===== src/rtl/scan_encoder_pkg.sv =====
// scan_encoder_pkg: state encodings and index-width helper shared by the encoder family
package scan_encoder_pkg;
  typedef enum logic {ST_IDLE = 1'b0, ST_SCAN = 1'b1} state_t;
  function automatic int idx_w(input int n);
    return (n < 2) ? 1 : $clog2(n);
  endfunction
endpackage


===== src/rtl/scan_encoder_if.sv =====
// scan_encoder_if: request-vector input handshake and index-stream output handshake
interface scan_encoder_if import scan_encoder_pkg::*; #(
  parameter int N = 8,
  parameter int IDX_W = idx_w(N)
);
  logic in_valid;
  logic in_ready;
  logic [N-1:0] in_vec;
  logic out_valid;
  logic out_ready;
  logic [IDX_W-1:0] out_idx;
  logic out_last;
  logic out_zero;
  modport master (
    output in_valid, in_vec, out_ready,
    input in_ready, out_valid, out_idx, out_last, out_zero
  );
  modport slave (
    input in_valid, in_vec, out_ready,
    output in_ready, out_valid, out_idx, out_last, out_zero
  );
endinterface


===== src/rtl/scan_encoder_pri_enc.sv =====
// pri_enc: combinational priority encoder, highest or lowest set bit wins
module pri_enc import scan_encoder_pkg::*; #(
  parameter int N = 8,
  parameter bit MSB_FIRST = 1'b1,
  parameter int IDX_W = idx_w(N)
) (
  input logic [N-1:0] vec,
  output logic [IDX_W-1:0] idx,
  output logic any
);
  // later iterations overwrite earlier ones, so the scan direction picks the winner
  always_comb begin
    idx = '0;
    any = |vec;
    for (int i = 0; i < N; i++)
      if (vec[MSB_FIRST ? i : N-1-i]) idx = IDX_W'(MSB_FIRST ? i : N-1-i);
  end
endmodule


===== src/rtl/scan_encoder.sv =====
// scan_encoder: streams the index of every set bit of an accepted vector, one per beat
module scan_encoder import scan_encoder_pkg::*; #(
  parameter int N = 8,
  parameter int IDX_W = idx_w(N),
  parameter bit MSB_FIRST = 1'b1
) (
  input logic clk,
  input logic rst,
  input logic flush,
  output logic busy,
  scan_encoder_if.slave bus
);
  state_t state_q, state_d;
  logic [N-1:0] pend_q, pend_d;
  logic zflag_q, zflag_d;
  logic [IDX_W-1:0] idx;
  logic any;
  logic last;
  logic scan;
  pri_enc #(.N(N), .MSB_FIRST(MSB_FIRST), .IDX_W(IDX_W)) u_pri (
    .vec(pend_q),
    .idx(idx),
    .any(any)
  );
  assign scan = (state_q == ST_SCAN);
  assign last = ((pend_q & (pend_q - N'(1))) == '0);
  assign bus.in_ready = !scan;
  assign bus.out_valid = scan;
  assign bus.out_idx = (scan && any) ? idx : '0;
  assign bus.out_last = scan && last;
  assign bus.out_zero = zflag_q;
  assign busy = scan;
  // next state: flush aborts, idle accepts a vector, scan retires one bit per transfer
  always_comb begin
    state_d = state_q;
    pend_d = pend_q;
    zflag_d = zflag_q;
    if (flush) begin
      state_d = ST_IDLE;
      pend_d = '0;
      zflag_d = 1'b0;
    end else if (!scan && bus.in_valid) begin
      state_d = ST_SCAN;
      pend_d = bus.in_vec;
      zflag_d = (bus.in_vec == '0);
    end else if (scan && bus.out_ready) begin
      pend_d = pend_q & ~(N'(1) << idx);
      state_d = last ? ST_IDLE : ST_SCAN;
      zflag_d = last ? 1'b0 : zflag_q;
    end
  end
  // state register with synchronous reset
  always_ff @(posedge clk) begin
    if (rst) begin
      state_q <= ST_IDLE;
      pend_q <= '0;
      zflag_q <= 1'b0;
    end else begin
      state_q <= state_d;
      pend_q <= pend_d;
      zflag_q <= zflag_d;
    end
  end
endmodule


===== src/flat_wrapper.sv =====
// flat-port wrapper written by rule: the top's interface ports become plain ports
module scan_encoder_flat import scan_encoder_pkg::*;
#(
  parameter int N = 8,
  parameter int IDX_W = idx_w(N),
  parameter bit MSB_FIRST = 1'b1
)
  (clk, rst, flush, busy, bus_in_valid, bus_in_vec, bus_out_ready, bus_in_ready, bus_out_valid, bus_out_idx, bus_out_last, bus_out_zero);
  scan_encoder_if #(.N(N), .IDX_W(IDX_W)) bus_i ();
  input logic clk;
  input logic rst;
  input logic flush;
  output logic busy;
  input wire logic [$bits(bus_i.in_valid)-1:0] bus_in_valid;
  input wire logic [$bits(bus_i.in_vec)-1:0] bus_in_vec;
  input wire logic [$bits(bus_i.out_ready)-1:0] bus_out_ready;
  output wire logic [$bits(bus_i.in_ready)-1:0] bus_in_ready;
  output wire logic [$bits(bus_i.out_valid)-1:0] bus_out_valid;
  output wire logic [$bits(bus_i.out_idx)-1:0] bus_out_idx;
  output wire logic [$bits(bus_i.out_last)-1:0] bus_out_last;
  output wire logic [$bits(bus_i.out_zero)-1:0] bus_out_zero;
  assign bus_i.in_valid = bus_in_valid;
  assign bus_i.in_vec = bus_in_vec;
  assign bus_i.out_ready = bus_out_ready;
  assign bus_in_ready = bus_i.in_ready;
  assign bus_out_valid = bus_i.out_valid;
  assign bus_out_idx = bus_i.out_idx;
  assign bus_out_last = bus_i.out_last;
  assign bus_out_zero = bus_i.out_zero;
  scan_encoder #(.N(N), .IDX_W(IDX_W), .MSB_FIRST(MSB_FIRST)) u_core (.clk(clk), .rst(rst), .flush(flush), .busy(busy), .bus(bus_i));
endmodule

===== config.mk =====
export PLATFORM = ihp-sg13g2
export DESIGN_NAME = scan_encoder_flat
export DESIGN_NICKNAME = d
export VERILOG_FILES = /design/src/rtl/scan_encoder_pkg.sv /design/src/rtl/scan_encoder_if.sv /design/src/rtl/scan_encoder_pri_enc.sv /design/src/rtl/scan_encoder.sv /design/src/flat_wrapper.sv
export SDC_FILE = /design/constraint.sdc
export NUM_CORES = 1
export LEC_CHECK = 0
export ABC_AREA = 1
export BUFFER_PORTS_ARGS = -buffer_cell sg13g2_buf_2
export CORE_AREA = 17 17 80 83
export CTS_CLUSTER_SIZE = 8
export DETAILED_ROUTE_END_ITERATION = 10
export DIE_AREA = 0 0 97 100
export GPL_ROUTABILITY_DRIVEN = 0
export PLACE_DENSITY = 0.48
export REMOVE_ABC_BUFFERS = 1
export SLEW_MARGIN = 20
export SYNTH_ARGS = -nofsm -noshare
export SYNTH_HDL_FRONTEND = slang
export SYNTH_SLANG_ARGS = --single-unit

===== constraint.sdc =====
create_clock -name clk -period 2.5 [get_ports clk]
set_clock_uncertainty 0.1 [all_clocks]
set_input_delay 0.125 -clock clk [delete_from_list [all_inputs] [get_ports clk]]
set_output_delay 0.125 -clock clk [all_outputs]
set_load 0.02 [all_outputs]

* Word level (Yosys, flattened, before mapping) *
Cells that the tools add are included.

storage, ports and cells
  word-level logic and storage cells = 36
  input bits = 13
  latch bits = 0
  output and inout bits = 8
  RAM bits = 0
  memories = 0
  bits in read-only memories = 0
  bits in registers = 10

cells by class
  bitwise gates (word level) = 3
  multiply operators = 0
  shifts and indexed selects = 1
  magnitude comparators = 0
  add/subtract/negate cells = 1
  muxes and demuxes = 16
  reduce and logical (&&, ||, !) cells = 12
  equality and inequality tests = 0
  div/mod/pow operators = 0

operators by type and width
  operator                                                             count
  3-bit 2-to-1 mux                                                     7
  8-bit bitwise AND                                                    2
  8-bit zero test                                                      2
  8-bit 2-to-1 mux                                                     2
  8-bit inverter                                                       1
  8-bit OR reduction                                                   1
  1-bit by 3-bit left shift with 8-bit output (first input constant)   1
  8-bit by 1-bit subtractor with 8-bit output (second input constant)  1
  1-bit 2-to-1 mux                                                     7
  1-bit logical AND                                                    4
  2-bit nonzero test                                                   2
  2-bit AND reduction                                                  1
  2-bit OR reduction                                                   1
  1-bit zero test                                                      1

* Longest topological paths before layout *
  word-level depth = 12
  mapped depth = 8
  depth with buffers taken out = 8

* By module *
Synthesis repeated with hierarchy kept, for this count alone.

unflattened totals
  cell total of the unflattened synthesis = 111
  area, all modules = 1351.7 um^2

by module, submodules not included
  module        area each (um^2)  sequential area each (um^2)  cells an instance  instances
  scan_encoder  1183.0            489.9                        92                 1
  pri_enc       168.7             0.0                          19                 1

* Least setup slack after synthesis *
No wires, ideal clock.

  path type = flip-flop to flip-flop
  from = register u_core.state_q, in the netlist u_core.bus.out_valid
  to = register u_core.pend_q[3]
  period minus slack after synthesis = 1.012 ns
  data required time = 2.275 ns
  library setup time = 0.125 ns
  data arrival time = 0.788 ns
  path buffers = 0
  stages on the path, launching flop included = 5
  slack = 1.488 ns
  cell sequence = dfrbpq_1 inv_1 a21oi_1 o21ai_1 a21oi_1

between the ends
  longest elaborated chain between the ends = 3
  elaborated cells on any way between the ends = 5
  those cells by class = 1 x mux; 4 x reduce/logical

ends and longest elaborated chain
  what                                                    RTL line            source
  from (decl)                                             scan_encoder.sv:13  state_t state_q, state_d;
  from (signal assigned)                                  scan_encoder.sv:59  state_q <= state_d;
  1-bit zero test *                                       --
  named net bus_in_ready                                  flat_wrapper.sv:17  output wire logic [$bits(bus_i.in_ready)-1:0] bus_in_ready;
  1-bit logical AND *                                     scan_encoder.sv:42  end else if (!scan && bus.in_valid) begin
  8-bit 2-to-1 mux or 2-bit nonzero test (tied branches)  --
  to (signal assigned)                                    scan_encoder.sv:60  pend_q <= pend_d;
  to (decl)                                               scan_encoder.sv:14  logic [N-1:0] pend_q, pend_d;

Mark *: on every way through the listed nets, which the timed path passes. The rest lies on a longest branch.
A chain may end at the register's enable or synchronous reset.

* Worst setup path in the final report *
  from = register u_core.pend_q[7]
  to = output bus_out_last

between the ends
  longest elaborated chain between the ends = 4

ends and longest elaborated chain
  what                                         RTL line            source
  8-bit by 1-bit subtractor with 8-bit output  scan_encoder.sv:26  assign last = ((pend_q & (pend_q - N'(1))) == '0);
  8-bit bitwise AND *                          scan_encoder.sv:26
  8-bit zero test *                            scan_encoder.sv:26
  1-bit logical AND *                          scan_encoder.sv:30  assign bus.out_last = scan && last;
  to (decl)                                    flat_wrapper.sv:20  output wire logic [$bits(bus_i.out_last)-1:0] bus_out_last;

Mark *: on every way between the ends. The rest lies on a longest branch, timed or not.

==> results.sh <==
export IMPL_fin_crit_sh_pct=49.1
export IMPL_antennaDiodeCount=0
export IMPL_cts_setup_buffers=0
export IMPL_combPwrFrac_pct=14.7
export IMPL_postCtsHoldBufs=0
export IMPL_top_layer="Metal4"
export IMPL_setup_violations_final=0
export IMPL_routed_via_count=662
export IMPL_fin_crit_ns=1.23
export IMPL_worstPathRequired_ns=2.28
export IMPL_finalWirelength_um=2530
export IMPL_die_width_um=97
export IMPL_slew_viol_final=0
export IMPL_clockPowerShare_pct=16.8
export IMPL_wl_metal3_um=1160
export IMPL_drt_vias_per_instance=5.13
export IMPL_syn_to_final_growth_pct=23.4
export IMPL_first_pass_iters=3
export IMPL_synthesis_area_sq_um=1200
export IMPL_nNetsFinal=144
export IMPL_io_buffers=20
export IMPL_start_kind="flip-flop"
export IMPL_cts_buffers=3
export IMPL_drc=0
export IMPL_post_cts_resized_instances=0
export IMPL_multi_input_area_sq_um=642
export IMPL_slowest_stage="dfrbpq_1"
export IMPL_p_switching_uw=65.7
export IMPL_yosysUniqueCellTypes=19
export IMPL_max_freq_mhz=815
export IMPL_drv_fanout=0
export IMPL_end_kind="output pin"
export IMPL_grt_max_degree=9
export IMPL_clk_path_buf_depth=2
export IMPL_antenna_found_initial=0
export IMPL_taps=0
export IMPL_syn_area_per_cell_sq_um=12.5
export IMPL_coreArea_sq_um=3770
export IMPL_rsz0062_at_grt="no"
export IMPL_cts_sinks=10
export IMPL_regToRegSetupSlack_ns=1.45
export IMPL_metal2Wirelength_um=1350
export IMPL_hold_violations=0
export IMPL_cts_max_level=1
export IMPL_synth_seq_cells=10
export IMPL_dp_hpwl_um=2160
export IMPL_die_h_um=100
export IMPL_critPathKind="reg2out"
export IMPL_swShare_pct=19.9
export IMPL_root_buffer="buf_2"
export IMPL_drive_gt1_share_pct=24.8
export IMPL_core_rowCount=16
export IMPL_worst_hold_path_type="in2reg"
export IMPL_worst_path_buf_inv=1
export IMPL_cpMostUsedCell="nand2_2"
export IMPL_power_density_nw_per_um2=223
export IMPL_register_area_sq_um=490
export IMPL_worst_pin_slew_ns=0.173
export IMPL_clkTransAtPathRegs_ns=0.06
export IMPL_ios=21
export IMPL_utilization_pct=39.3
export IMPL_drv_cap=0
export IMPL_cp_max_fo=6
export IMPL_route_antenna_remaining_nets=0
export IMPL_ir_drop_mv=1.48
export IMPL_power_leakage_nw=146
export IMPL_crit_family="simple AND/OR/NAND/NOR gates"
export IMPL_crit_path_cell_trace="nor2_2, nand2_2, nand2_1, nand2_2, nor3_1, buf_2"
export IMPL_grt_pass1_vias=717
export IMPL_wl_metal4_um=12
export IMPL_cts_tree="built"
export IMPL_seq_power_share_pct=68.5
export IMPL_synthesis_instances=96
export IMPL_finalSetupTns_ns=0
export IMPL_clk_latency_ns=0.16
export IMPL_grtUsageTotal_pct=4.05
export IMPL_yosys_warnings=1
export IMPL_internal_power_uw=265
export IMPL_grt_pass1_wl_um=4230
export IMPL_max_slew_margin_pct=93.1
export IMPL_initial_utilization_pct=31.9
export IMPL_wl_per_cell_um=19.6
export IMPL_worstPathArrival_ns=1.00
export IMPL_synth_seq_area_share_pct=40.7
export IMPL_drt_initial_drc_count=31
export IMPL_dieArea_sq_um=9700
export IMPL_status="completed"
export IMPL_fillers=259
export IMPL_grt_ovfl_total=0
export IMPL_max_stage_delay_ns=0.24
==> cells by family after synthesis <==
logic type / synth area share (%)
buffers and inverters: 5.28
flip-flops: 40.7
other: 0.603
AO/OA/AOI/OAI: 17.8
AND/OR/NAND/NOR: 35.6
==> final timing paths <==
| check | from | endpoint | cells past startpoint |
|---|---|---|---|
| setup / recovery | u_core.pend_q[7]$_SDFFE_PP0P_ | bus_out_last | 6 |
| hold / removal | bus_in_valid | u_core.bus.out_valid$_SDFFE_PP0P_ | 3 |
| setup reg to reg | u_core.pend_q[7]$_SDFFE_PP0P_ | u_core.pend_q[0]$_SDFFE_PP0P_ | 6 |
| hold reg to reg | u_core.pend_q[0]$_SDFFE_PP0P_ | u_core.pend_q[0]$_SDFFE_PP0P_ | 2 |
==> flip-flops by register name (all words and copies together) (netlist names) <==
name	flops
u_core.pend_q	8
u_core.bus.out_valid	1
u_core.bus.out_zero	1
==> synthesized netlist by cell type, drive strengths merged <==
master	count	area, sq um
dfrbpq	10	490
nand4	1	10.9
nor2	16	134
a21o	1	12.7
a22oi	1	10.8
nor4	1	10.9
a21oi	10	90.7
buf	1	7.26
o21ai	11	99.8
nand2	21	163
nor3	2	18.1
nand2b	4	36.3
nor2b	3	27.2
nand3	3	27.2
tiehi	1	7.26
inv	10	56.2
==> worst min-delay path: stages <==
cell     delay, ns
buf_2         0.06
inv_2         0.03
a21oi_1       0.05
==> power groups by stage <==
stage | clock, mW | combinational, mW | sequential [mW]
CTS | 0.0576 | 0.0488 | 0.226
floorplan | 0 | 0.0299 | 0.230
global placement | 0 | 0.0493 | 0.230
finish | 0.0557 | 0.0486 | 0.226
global route | 0.0632 | 0.0553 | 0.226
detailed placement | 0 | 0.0486 | 0.230
==> metal layers <==
metal,vias up,global-route usage (%)
Metal5,-,0
Metal4,0,0
Metal3,2,6.68
Metal2,284,9.96
Metal1,376,-
==> cell usage in the layout, fill, tap and decap left out, types with 4 or more instances in the layout <==
master / count
dfrbpq_1: 10
buf_2: 23
nor2_1: 11
tiehi: 10
o21ai_1: 11
nor2_2: 5
nand2b_1: 4
inv_1: 9
a21oi_1: 10
nand2_1: 18
==> stage by stage <==
stage | setup slack, ns | instance area, sq um | power (mW) | instances | hold slack (ns)
floorplan | 1.40 | 1260 | 0.260 | 104 | 0.133
global placement | 1.45 | 1460 | 0.279 | 126 | 0.205
detailed placement | 1.46 | 1460 | 0.278 | 126 | 0.206
CTS | 1.26 | 1480 | 0.333 | 129 | 0.0318
global route | 1.15 | 1480 | 0.345 | 129 | 0.0289
finish | 1.27 | 1480 | 0.331 | 129 | 0.0338
==> area by class of cell <==
cell class / count / share of cell area (%)
clock buffer: 3 / 1.83
timing repair buffer: 22 / 13.2
tie: 10 / 4.89
sequential: 10 / 33.0
inverter: 10 / 3.79
multi-input combinational: 74 / 43.3
Power figures use the tool's default switching activity.
